**src/rtl/rot_pkg.sv**
```systemverilog
// Shared definitions for the rotation detector and its rotator neighbours.
//   WIDTH / SHW : data width and rotation-amount width (SHW = log2(WIDTH))
//   state_t     : detector FSM states
//   DIR_RIGHT   : direction encoding, matches the rotator's control polarity
//   rot1()      : single-position rotate, usable as a reference model
package rot_pkg;

  localparam int WIDTH = 16;
  localparam int SHW   = 4;

  localparam logic DIR_RIGHT = 1'b1;

  typedef enum logic [1:0] {
    IDLE   = 2'd0,
    SEARCH = 2'd1,
    DONE   = 2'd2
  } state_t;

  // Right by 1: y[i] = word[i+1]; left by 1: y[i] = word[i-1] (indices mod WIDTH).
  function automatic logic [WIDTH-1:0] rot1(input logic [WIDTH-1:0] word, input logic dir);
    if (dir == DIR_RIGHT) begin
      return {word[0], word[WIDTH-1:1]};
    end
    return {word[WIDTH-2:0], word[WIDTH-1]};
  endfunction

endpackage

```
**src/rtl/rot_step.sv**
```systemverilog
// Combinational single-position rotate.
//   a   : input word
//   dir : 1 = rotate right, 0 = rotate left
//   y   : a rotated by one position in direction dir
module rot_step #(
  parameter int WIDTH = 16
) (
  input  logic [WIDTH-1:0] a,
  input  logic             dir,
  output logic [WIDTH-1:0] y
);
  import rot_pkg::*;

  for (genvar gi = 0; gi < WIDTH; gi++) begin : g_bit
    assign y[gi] = (dir == DIR_RIGHT) ? a[(gi + 1) % WIDTH] : a[(gi + WIDTH - 1) % WIDTH];
  end

endmodule

```
**src/rtl/rotation_detector.sv**
```systemverilog
// Recovers the rotation amount that maps orig onto rotated, testing one
// candidate amount per cycle.
//   clk, rst            : clock, synchronous active-high reset
//   in_valid / in_ready : request handshake (orig, rotated, dir)
//   out_valid/out_ready : result handshake (amt, found)
//   amt                 : smallest rotation amount that matches (0 if none)
//   found               : 1 when some rotation matches
module rotation_detector #(
  parameter int WIDTH = rot_pkg::WIDTH,
  parameter int SHW   = rot_pkg::SHW
) (
  input  logic             clk,
  input  logic             rst,
  input  logic             in_valid,
  output logic             in_ready,
  input  logic [WIDTH-1:0] orig,
  input  logic [WIDTH-1:0] rotated,
  input  logic             dir,
  output logic             out_valid,
  input  logic             out_ready,
  output logic [SHW-1:0]   amt,
  output logic             found
);
  import rot_pkg::*;

  state_t           state_reg;
  state_t           state_next;
  logic [WIDTH-1:0] work_reg;
  logic [WIDTH-1:0] tgt_reg;
  logic             d_reg;
  logic [SHW-1:0]   k_reg;
  logic [SHW-1:0]   amt_reg;
  logic             found_reg;
  logic [WIDTH-1:0] work_next;
  logic             match;
  logic             last_k;

  rot_step #(.WIDTH(WIDTH)) u_step (
    .a   (work_reg),
    .dir (d_reg),
    .y   (work_next)
  );

  // Compare is checked before the step, so the first hit is the smallest k.
  assign match  = (work_reg == tgt_reg);
  assign last_k = (k_reg == SHW'(WIDTH - 1));

  // State register
  always_ff @(posedge clk) begin
    if (rst) begin
      state_reg <= IDLE;
    end else begin
      state_reg <= state_next;
    end
  end

  // Next-state logic
  always_comb begin
    state_next = state_reg;
    case (state_reg)
      IDLE:    if (in_valid)         state_next = SEARCH;
      SEARCH:  if (match || last_k)  state_next = DONE;
      DONE:    if (out_ready)        state_next = IDLE;
      default:                       state_next = IDLE;
    endcase
  end

  // Datapath: operand latch, candidate counter and result registers
  always_ff @(posedge clk) begin
    if (rst) begin
      work_reg  <= '0;
      tgt_reg   <= '0;
      d_reg     <= 1'b0;
      k_reg     <= '0;
      amt_reg   <= '0;
      found_reg <= 1'b0;
    end else begin
      case (state_reg)
        IDLE: begin
          if (in_valid) begin
            work_reg <= orig;
            tgt_reg  <= rotated;
            d_reg    <= dir;
            k_reg    <= '0;
          end
        end
        SEARCH: begin
          if (match) begin
            amt_reg   <= k_reg;
            found_reg <= 1'b1;
          end else if (last_k) begin
            amt_reg   <= '0;
            found_reg <= 1'b0;
          end else begin
            work_reg <= work_next;
            k_reg    <= k_reg + SHW'(1);
          end
        end
        default: ;
      endcase
    end
  end

  // Outputs: decoded from registered state, result held in registers
  always_comb begin
    in_ready  = (state_reg == IDLE);
    out_valid = (state_reg == DONE);
    amt       = amt_reg;
    found     = found_reg;
  end

endmodule
```
**config.mk**
```make
export PLATFORM = asap7
export DESIGN_NAME = rotation_detector
export DESIGN_NICKNAME = d
export VERILOG_FILES = /design/src/rtl/rot_pkg.sv /design/src/rtl/rot_step.sv /design/src/rtl/rotation_detector.sv
export SDC_FILE = /design/constraint.sdc
export NUM_CORES = 1
export LEC_CHECK = 0
export ABC_AREA = 1
export BUFFER_PORTS_ARGS = -buffer_cell BUFx4_ASAP7_75t_R
export CORE_ASPECT_RATIO = 0.8
export CORE_MARGIN = 1
export CORE_UTILIZATION = 40
export CORNER = TC
export CTS_CLUSTER_SIZE = 30
export DETAILED_ROUTE_END_ITERATION = 12
export HOLD_SLACK_MARGIN = 12.0
export PLACE_DENSITY = 0.6
export RECOVER_POWER = 100
export SYNTH_ARGS = -nofsm -noshare
export SYNTH_HDL_FRONTEND = slang
export SYNTH_SLANG_ARGS = --single-unit
```
**constraint.sdc**
```tcl
# times in ps, capacitances in fF
create_clock -name clk -period 620 [get_ports clk]
set_input_delay 124 -clock clk [delete_from_list [all_inputs] [get_ports clk]]
set_output_delay 124 -clock clk [all_outputs]
set_load 1 [all_outputs]
```
==> out/qor.csv, run 1 <==
stage;metric;value;unit
logic_synthesis;synth.avg_cell_area;0.134;um^2
outcome;status;completed;
floorplanning;num_rows;34;
clock_tree;h-tree-depth;2;
setup_path;worst_setup_path_end_kind;register;
sta;fin_tns_setup;0;ps
floorplanning;die-area;157;um^2
routing;firstDrtPassIters;3;
setup_path;critPathLaunchType;primary input;
sta;setup_viol;0;
sta;final-hold-violation-count;0;
finish;antenna_cells;0;
sta;clock_skew;4.28;ps
placement;numPortBuffers;43;
placement;dp.final_hpwl;562;um
global_routing;grt_usage;6.44;%
routing;via_count;2829;
clock_tree;clkSinkCount;44;
logic_synthesis;ys.flop_type;DFFHQNx1;
power_and_ir_drop;irDropWorstVdd;1.55;mV
routing;drt-initial-drc-count;30;
floorplanning;die_h;11.4;um
floorplanning;fp.dieW;13.8;um
placement;place_congestion;0.521;
clock_tree;hold_buffers;0;
routing;wl_per_cell;1.85;um
sta;worstMarginPinSlew;221;ps
finish;drive_above_1_share;31.7;%
setup_path;worst-endpoint-required;668;ps
logic_synthesis;yosysWarnings;1;
logic_synthesis;synthTopCellsByArea;DFFHQNx1 29%, AOI21x1 12%, OA21x2 8.5%;
sta;finalCriticalPeriod;433;ps
power_and_ir_drop;power_leakage;41.0;nW
sta;rsz0062_at_grt;false;
placement;dp_worst_setup_slack;201;ps
clock_tree;ctsResizeCount;0;
setup_path;path_class;primary input to register;
finish;layout_common_cells;48 x BUFx4, 44 x AOI21x1, 44 x DFFHQNx1;
finish;layout.cells.most_common;BUFx4;
clock_tree;clk_latency;59;ps
logic_synthesis;synth_seq_cells;44;
routing;wl_m2;350;um
sta;slew_viol_final;0;
setup_path;slowest_stage;INVx1;
clock_tree;cts.clk_slew.worst_paths;29;ps
logic_synthesis;synth_area;44.2;um^2
floorplanning;ios;44;
min_path;hp-class;register to register;
finish;syn_to_final_growth;12.4;%
setup_path;path_cells;BUFx4 > AND3x1 > BUFx2 > INVx1 > BUFx6f > AOI21x1 > OA21x2;
logic_synthesis;syn_nets;367;
routing;totalWireLength;797;um
routing;wl_m3;365;um
clock_tree;clockBufferDepth;2;
clock_tree;cts_setup_buffers;0;
routing;wl_m4;52;um
clock_tree;numCtsBuffers;5;
job;maxCapViolations;0;
power_and_ir_drop;total_power;0.242;mW
clock_tree;cts_tree;done;
global_routing;grt.overflow.total;0;
setup_path;cp_max_fo;34;
logic_synthesis;synth_cells;330;
sta;slew_headroom;30.8;%
floorplanning;start_util;41.1;%
global_routing;grt_max_degree;44;
sta;fmax;2310;MHz
logic_synthesis;yosys.cell_types.count;26;
sta;period_share;69.9;%
clock_tree;clockRootBuffer;BUFx4;
global_routing;grt_pass1_wl;1.31;mm
sta;worst_slack;187;ps
finish;nets;399;
floorplanning;core-area;108;um^2
routing;drt-vias-per-instance;6.56;
logic_synthesis;synth-async-reset-ratio;0;%
routing;final_antenna_net_count;0;
logic_synthesis;seq_area_frac_synth;29.0;%
power_and_ir_drop;powerDensity;4870;nW/um^2
setup_path;max_stage_delay;113;ps
setup_path;crit_arrival;481;ps
global_routing;grt_pass1_vias;2676;
sta;holdWs;57.4;ps
logic_synthesis;synth_top_area_cell;DFFHQNx1;
setup_path;cp_top_family;buffers and inverters;
logic_synthesis;synth_top_area_share;29.0;%
setup_path;cp_num_buf_inv;4;
routing;drc_errors;0;
synthesized netlist by cell type, drive strengths merged, types with 4 or more instances:
master and number:
XNOR2 16, NAND3 19, OAI21 26, AO22 16
DFFHQN 44, NOR2 17, INV 32, XOR2 8
OR4 4, NAND2 32, AOI21 44, AND2 6
BUF 24, OA21 37
report_power, final:
group / internal, mW / switching [mW] / leakage, nW
Combinational: 0.0335 / 0.0401 / 29.5
Clock: 0.0381 / 0.0305 / 1.70
Sequential: 0.0915 / 0.00828 / 9.86
worst register-to-register path, stage by stage, from the launching register on:
cell and delay, ps:
DFFHQNx1 73, AND3x1 33, BUFx2 70, INVx1 117, BUFx6f 64, AOI21x1 35
OA21x2 26
per-layer routing:
metal	global-route usage [%]	up-vias	share of wire [%]
M7	0	-	0
M6	0	0	0
M5	2.14	0	3.5
M4	2.22	30	6.5
M3	12.1	113	46
M2	15.1	1544	44
M1	-	1142	-
through the flow:
stage / instance area (um^2) / util, % / std cells
final: 49.7 / 46.2 / 431
after global routing: 49.7 / 46.2 / 431
after CTS: 49.9 / 46.4 / 431
after detailed placement: 48.7 / 45.3 / 423
after global placement: 48.3 / 44.9 / 421
after floorplan: 44.2 / - / 330
cell type report:
cell class	instances	area (um^2)
clock buffers	7	1.15
flip-flops and latches	44	12.8
repair buffers	49	5.00
well taps	68	1.98
multi-input cells	230	27.3
inverters	32	1.40
fillers	568	57.9
clock inverters	1	0.0729
cell families after synthesis:
family	after synthesis	share of synthesized area (%)
xor+xnor	24	9.23
compound gates	125	32.2
buf+inv	56	9.17
flops	44	29.0
simple gates	81	20.4
worst paths after layout:
path,from,end,slack [ps],cells past startpoint
setup reg to reg,state_reg[1],tgt_reg[6],190,6
hold / removal,k_reg[3],k_reg[3],57,1
hold reg to reg,k_reg[3],k_reg[3],57,1
setup / recovery,in_valid,tgt_reg[6],187,7
Note: power is estimated with default switching activity, not from simulation.
==> run 2, diff against run 1 <==
--- a/config.mk
+++ b/config.mk
@@ -5,7 +5,7 @@
 export SDC_FILE = /design/constraint.sdc
 export NUM_CORES = 1
 export LEC_CHECK = 0
-export ABC_AREA = 1
+export ABC_AREA = 0
 export BUFFER_PORTS_ARGS = -buffer_cell BUFx4_ASAP7_75t_R
 export CORE_ASPECT_RATIO = 0.8
 export CORE_MARGIN = 1
@@ -14,7 +14,7 @@
 export CTS_CLUSTER_SIZE = 30
 export DETAILED_ROUTE_END_ITERATION = 12
 export HOLD_SLACK_MARGIN = 12.0
-export PLACE_DENSITY = 0.6
+export PLACE_DENSITY = 0.63
 export RECOVER_POWER = 100
 export SYNTH_ARGS = -nofsm -noshare
 export SYNTH_HDL_FRONTEND = slang
==> constraint.sdc (replaced) <==
# times in ps, capacitances in fF
create_clock -name clk -period 365 [get_ports clk]
set_input_delay 73 -clock clk [delete_from_list [all_inputs] [get_ports clk]]
set_output_delay 73 -clock clk [all_outputs]
set_load 1 [all_outputs]
==> run 2 against run 1 <==
Via count shrank 8.4%. Die area decreased by 16%. Critical path depth stayed put. Combinational power rose by 37%. Largest power group unchanged. Worst hold slack lost 13 ps. Utilization is 1.3 points higher. Highest routed layer unchanged. Sequential share of layout area up 4.8 points. Flip-flop and latch count is the same. Register-to-register slack got worse by 170 ps. Clock-buffer cell count rose by 1. Wire length decreased by 5.5%.
==> out/qor.csv, run 2 <==
stage;metric;value;unit
clock_tree;h-tree-depth;2;
sta;period_share;93.2;%
setup_path;worst-endpoint-required;414;ps
setup_path;slowest_stage;DFFHQNx1;
sta;worstMarginPinSlew;144;ps
placement;post_dp_cell_area;41.1;um^2
floorplanning;ios;44;
logic_synthesis;yosysWarnings;1;
routing;firstDrtPassIters;6;
sta;worst_slack;24.7;ps
logic_synthesis;synthTopCellsByArea;DFFHQNx1 36%, AOI211x1 7.3%, AO21x1 6.8%;
finish;fin_util;47.5;%
logic_synthesis;synth_area;36.0;um^2
clock_tree;cts.clk_slew.worst_paths;44;ps
logic_synthesis;yosys.cell_types.count;27;
sta;slew_headroom;55.0;%
global_routing;grt_pass1_vias;2410;
floorplanning;num_rows;31;
clock_tree;clk_latency;57;ps
power_and_ir_drop;irDropWorstVdd;2.45;mV
sta;fmax;2940;MHz
power_and_ir_drop;netSwitchingPower;0.107;mW
finish;layout.cells.most_common;DFFHQNx1;
setup_path;max_stage_delay;74;ps
logic_synthesis;synth-async-reset-ratio;0;%
clock_tree;cts_tree;done;
placement;numPortBuffers;43;
finish;layout_common_cells;44 x DFFHQNx1, 43 x BUFx4, 28 x AO21x1;
power_and_ir_drop;p_int;0.262;mW
power_and_ir_drop;total_power;0.369;mW
power_and_ir_drop;p_seq_share;46.5;%
floorplanning;die-area;132;um^2
setup_path;path_cells;XNOR2x1 > AND4x1 > AND5x1 > AO21x1 > BUFx2 > AND3x1 > AOI211x1;
min_path;whs_path_depth;3;
sta;finalCriticalPeriod;340;ps
setup_path;rr_worst_depth;7;
power_and_ir_drop;power_leakage;33.4;nW
logic_synthesis;yosys-top-cells-count;44 x DFFHQNx1, 28 x AO21x1, 24 x NAND2x1, 22 x AND3x1, 21 x OA211x2;
setup_path;crit_arrival;389;ps
global_routing;grt_usage;7.07;%
floorplanning;start_util;40.8;%
logic_synthesis;syn_nets;305;
placement;dp.cells;361;
floorplanning;fp.dieW;12.6;um
clock_tree;numCtsBuffers;5;
sta;final-hold-violation-count;0;
routing;drt-initial-drc-count;86;
global_routing;grt_max_degree;33;
power_and_ir_drop;p_comb_share;27.4;%
power_and_ir_drop;switching_share;29.0;%
logic_synthesis;ys.flop_type;DFFHQNx1;
routing;wl_m2;342;um
finish;drive_above_1_share;35.5;%
global_routing;grt_pass1_wl;1.22;mm
job;maxCapViolations;0;
finish;fill_cells;461;
floorplanning;die_h;10.5;um
outcome;status;completed;
routing;totalWireLength;753;um
sta;clock_skew;6.91;ps
finish;syn_to_final_growth;16.4;%
finish;fin_area;41.9;um^2
routing;final_antenna_net_count;0;
clock_tree;hold_buffers;0;
routing;drc_errors;0;
sta;rsz0062_at_grt;false;
power_and_ir_drop;powerDensity;8800;nW/um^2
sta;fin_tns_setup;0;ps
min_path;hp-class;primary input to register;
setup_path;path_class;register to register;
sta;holdWs;44.8;ps
global_routing;grt.overflow.total;0;
placement;dp.final_hpwl;540;um
sta;setup_viol;0;
logic_synthesis;synth_seq_cells;44;
clock_tree;clockBufferDepth;2;
logic_synthesis;synth_top_area_share;35.6;%
routing;wl_m4;67;um
logic_synthesis;synth_cells;268;
routing;wl_per_cell;2.04;um
routing;drt-vias-per-instance;7.02;
finish;nets;343;
setup_path;worst_setup_path_end_kind;register;
placement;place_congestion;0.583;
logic_synthesis;synth_most_common_cell;DFFHQNx1;
finish;layoutNonFillerInstCount;369;
power_and_ir_drop;clockPowerShare;26.1;%
clock_tree;ctsResizeCount;0;
clock_tree;clockRootBuffer;BUFx2;
setup_path;cp_max_fo;11;
routing;via_count;2591;
routing;wl_m3;325;um
logic_synthesis;seq_area_frac_synth;35.6;%
sta;slew_viol_final;0;
floorplanning;core-area;88.1;um^2
placement;dp_worst_setup_slack;36.5;ps
setup_path;critPathLaunchType;register;
clock_tree;cts_setup_buffers;0;
logic_synthesis;synth.avg_cell_area;0.134;um^2
logic_synthesis;synth_top_area_cell;DFFHQNx1;
clock_tree;clkSinkCount;44;
finish;antenna_cells;0;
run 2: cells by family (layout without fill, tap and decap cells):
logic type                Yosys count  after routing  synth area share [%]
xor gates and xnor gates           16             16                  7.45
AOI/OAI and AO/OA                  81             81                  26.3
and+or+nand+nor                    93             93                  24.2
DFF                                44             44                  35.6
buffers and inverters              34             73                  6.36
run 2: per-layer routing:
layer	vias up	global-route usage (%)	share of wire (%)
M1	1011	-	-
M5	0	1.48	2.4
M3	147	12.4	43
M4	24	2.43	8.9
M7	-	0	0
M6	0	0	0
M2	1409	18.2	45
run 2: critical path, delay by kind of cell, from the launching register on:
family,cells,cell delay (ps)
xor+xnor,1,29
buf+inv,1,46
compound gates,2,72
simple gates,3,111
flops,1,74
run 2: path summary, 6_finish.rpt:
path	start	to	slack (ps)
max	work_reg[1]	work_reg[14]	25
min	out_ready	state_reg[1]	45
max reg2reg	work_reg[1]	work_reg[14]	25
min reg2reg	amt[1]	amt[1]	66
run 2: power groups by stage:
stage | logic (mW) | clock network (mW) | registers (mW)
2_1_floorplan | 0.0856 | 0 | 0.176
3_3_place_gp | 0.102 | 0 | 0.177
3_5_place_dp | 0.102 | 0 | 0.178
4_1_cts | 0.102 | 0.0970 | 0.171
5_1_grt | 0.106 | 0.101 | 0.172
6_report | 0.101 | 0.0963 | 0.171
run 2: layout make-up:
cell class | count | area (um^2) | area share [%]
repair buffers | 49 | 4.86 | 11.6
well taps | 62 | 1.81 | 4.32
clock buffers | 8 | 0.991 | 2.37
flip-flops and latches | 44 | 12.8 | 30.6
multi-input cells | 190 | 20.7 | 49.4
inverters | 16 | 0.700 | 1.67
==> run 3, diff against run 2 <==
--- a/config.mk
+++ b/config.mk
@@ -16,6 +16,7 @@
 export HOLD_SLACK_MARGIN = 12.0
 export PLACE_DENSITY = 0.63
 export RECOVER_POWER = 100
+export SLEW_MARGIN = 0
 export SYNTH_ARGS = -nofsm -noshare
 export SYNTH_HDL_FRONTEND = slang
 export SYNTH_SLANG_ARGS = --single-unit
==> constraint.sdc (replaced) <==
# times in ps, capacitances in fF
create_clock -name clk -period 365 [get_ports clk]
set_input_delay 36.5 -clock clk [delete_from_list [all_inputs] [get_ports clk]]
set_output_delay 36.5 -clock clk [all_outputs]
set_load 1 [all_outputs]
==> run 3 against run 2 <==
Clock power decreased by 29%. Clock-buffer cell count unchanged. Flip-flop and latch count unchanged. Global-route usage about the same. Fmax increased by 0.29%. Sequential power about the same. Cell area increased by 0.84%. Non-clock buffer count increased by 10. Cell count increased by 2.7%. Combinational power about the same. Worst hold slack got worse by 30 ps. Via count increased by 2.2%. Critical path type unchanged.
==> out/qor.csv, run 3 (synthesis results as in run 2) <==
stage;metric;value;unit
routing;final_antenna_net_count;0;
finish;syn_to_final_growth;17.3;%
sta;slew_headroom;46.8;%
finish;antenna_cells;0;
sta;finalCriticalPeriod;339;ps
finish;drive_above_1_share;37.5;%
finish;nets;353;
placement;place_congestion;0.580;
sta;rsz0062_at_grt;false;
sta;final-hold-violation-count;0;
floorplanning;fp.dieW;12.6;um
setup_path;critPathLaunchType;register;
clock_tree;ctsResizeCount;0;
setup_path;worst-endpoint-required;420;ps
global_routing;grt.overflow.total;0;
sta;setup_viol;0;
finish;fill_cells;485;
sta;fmax;2950;MHz
routing;via_count;2648;
setup_path;cp_max_fo;18;
finish;fin_area;42.2;um^2
floorplanning;num_rows;31;
min_path;hp-class;primary input to register;
routing;firstDrtPassIters;3;
clock_tree;h-tree-depth;2;
clock_tree;clkSinkCount;44;
setup_path;worstSetupStartpoint;work_reg[1];
setup_path;worst_setup_path_end_kind;register;
setup_path;r2r_start;work_reg[1];
routing;totalWireLength;746;um
global_routing;grt_pass1_wl;1.21;mm
routing;wl_per_cell;1.97;um
floorplanning;core-area;88.1;um^2
placement;dp.final_hpwl;543;um
clock_tree;cts.clk_slew.worst_paths;39;ps
sta;period_share;93.0;%
routing;drc_errors;0;
setup_path;path_class;register to register;
placement;numPortBuffers;43;
sta;slew_viol_final;0;
floorplanning;die-area;132;um^2
sta;fin_tns_setup;0;ps
job;maxCapViolations;0;
clock_tree;numCtsBuffers;5;
clock_tree;clockRootBuffer;BUFx2;
sta;worstMarginPinSlew;170;ps
routing;drt-vias-per-instance;6.99;
power_and_ir_drop;power_leakage;33.4;nW
power_and_ir_drop;powerDensity;8110;nW/um^2
power_and_ir_drop;irDropWorstVdd;2.20;mV
clock_tree;clk_latency;55;ps
floorplanning;start_util;40.8;%
routing;drt-initial-drc-count;53;
floorplanning;die_h;10.5;um
floorplanning;ios;44;
placement;post_dp_cell_area;41.0;um^2
setup_path;crit_arrival;395;ps
global_routing;grt_usage;7.08;%
finish;layout_common_cells;44 x DFFHQNx1, 43 x BUFx4, 28 x AO21x1;
min_path;hold_start;rst;
clock_tree;cts_tree;done;
finish;layout.cells.most_common;DFFHQNx1;
sta;clock_skew;5.16;ps
outcome;status;completed;
global_routing;grt_pass1_vias;2394;
global_routing;grt_max_degree;33;
clock_tree;clockBufferDepth;2;
run 3: cell count changes in the layout (fill, tap and decap cells not counted), sizes merged:
cell / before / now
BUF: 57 / 67
run 3: power breakdown:
group / internal, mW / switching (mW) / leakage (nW)
sequential: 0.157 / 0.0143 / 9.91
combinational: 0.0575 / 0.0452 / 22.9
clock: 0.0243 / 0.0442 / 0.614
run 3: area by class of cell:
| cell class | count | area, um^2 | area share [%] |
|---|---|---|---|
| clock buffer | 8 | 0.627 | 1.48 |
| inverter | 16 | 0.700 | 1.66 |
| sequential | 44 | 12.8 | 30.4 |
| timing repair buffer | 59 | 5.57 | 13.2 |
| multi-input combinational | 190 | 20.7 | 49.0 |
| tap | 62 | 1.81 | 4.28 |
run 3: what timing repair did:
item / 4_1_cts / 5_1_grt
setup endpoints to repair: 0 / 0
hold buffers: 2 / 9
endpoints found under the hold margin: 1 / 9
setup buffers: 0 / 0
run 3: path summary, 6_finish.rpt:
path / endpoint / depth (start not counted) / slack, ps
hold reg to reg: amt[1] / 2 / 66
hold / removal: work_reg[3] / 2 / 15
setup reg to reg: k_reg[3] / 6 / 26
setup / recovery: k_reg[3] / 6 / 26
run 3: worst max-delay path: stages, from the launching register on:
cell	delay, ps
DFFHQNx1	72
XNOR2x1	29
AND4x1	33
AND5x1	47
AO21x1	56
NAND2x2	54
AO32x1	48
run 3: per-layer routing:
metal  share of wire [%]  global-route usage (%)  up-vias  routed length [um]
M5                   2.5                    1.64        0                  19
M7                     0                       0        -                   0
M2                    46                    18.8     1417                 342
M3                    42                    12.0      171                 315
M6                     0                       0        0                   0
M4                   9.1                    2.19       28                  68
M1                     -                       -     1032                   -
run 3: metrics by stage:
stage / util, % / hold WS, ps / instances / total power [mW] / setup WS (ps)
finish: 47.9 / 14.6 / 379 / 0.343 / 25.7
global route: 47.9 / 12.0 / 379 / 0.354 / 10.9
CTS: 47.4 / 13.6 / 370 / 0.344 / 31.4
detailed placement: 46.6 / 67.3 / 360 / 0.280 / 35.0
global placement: 46.6 / 67.2 / 360 / 0.280 / 39.1
floorplan: - / 51.3 / 268 / 0.261 / 81.5
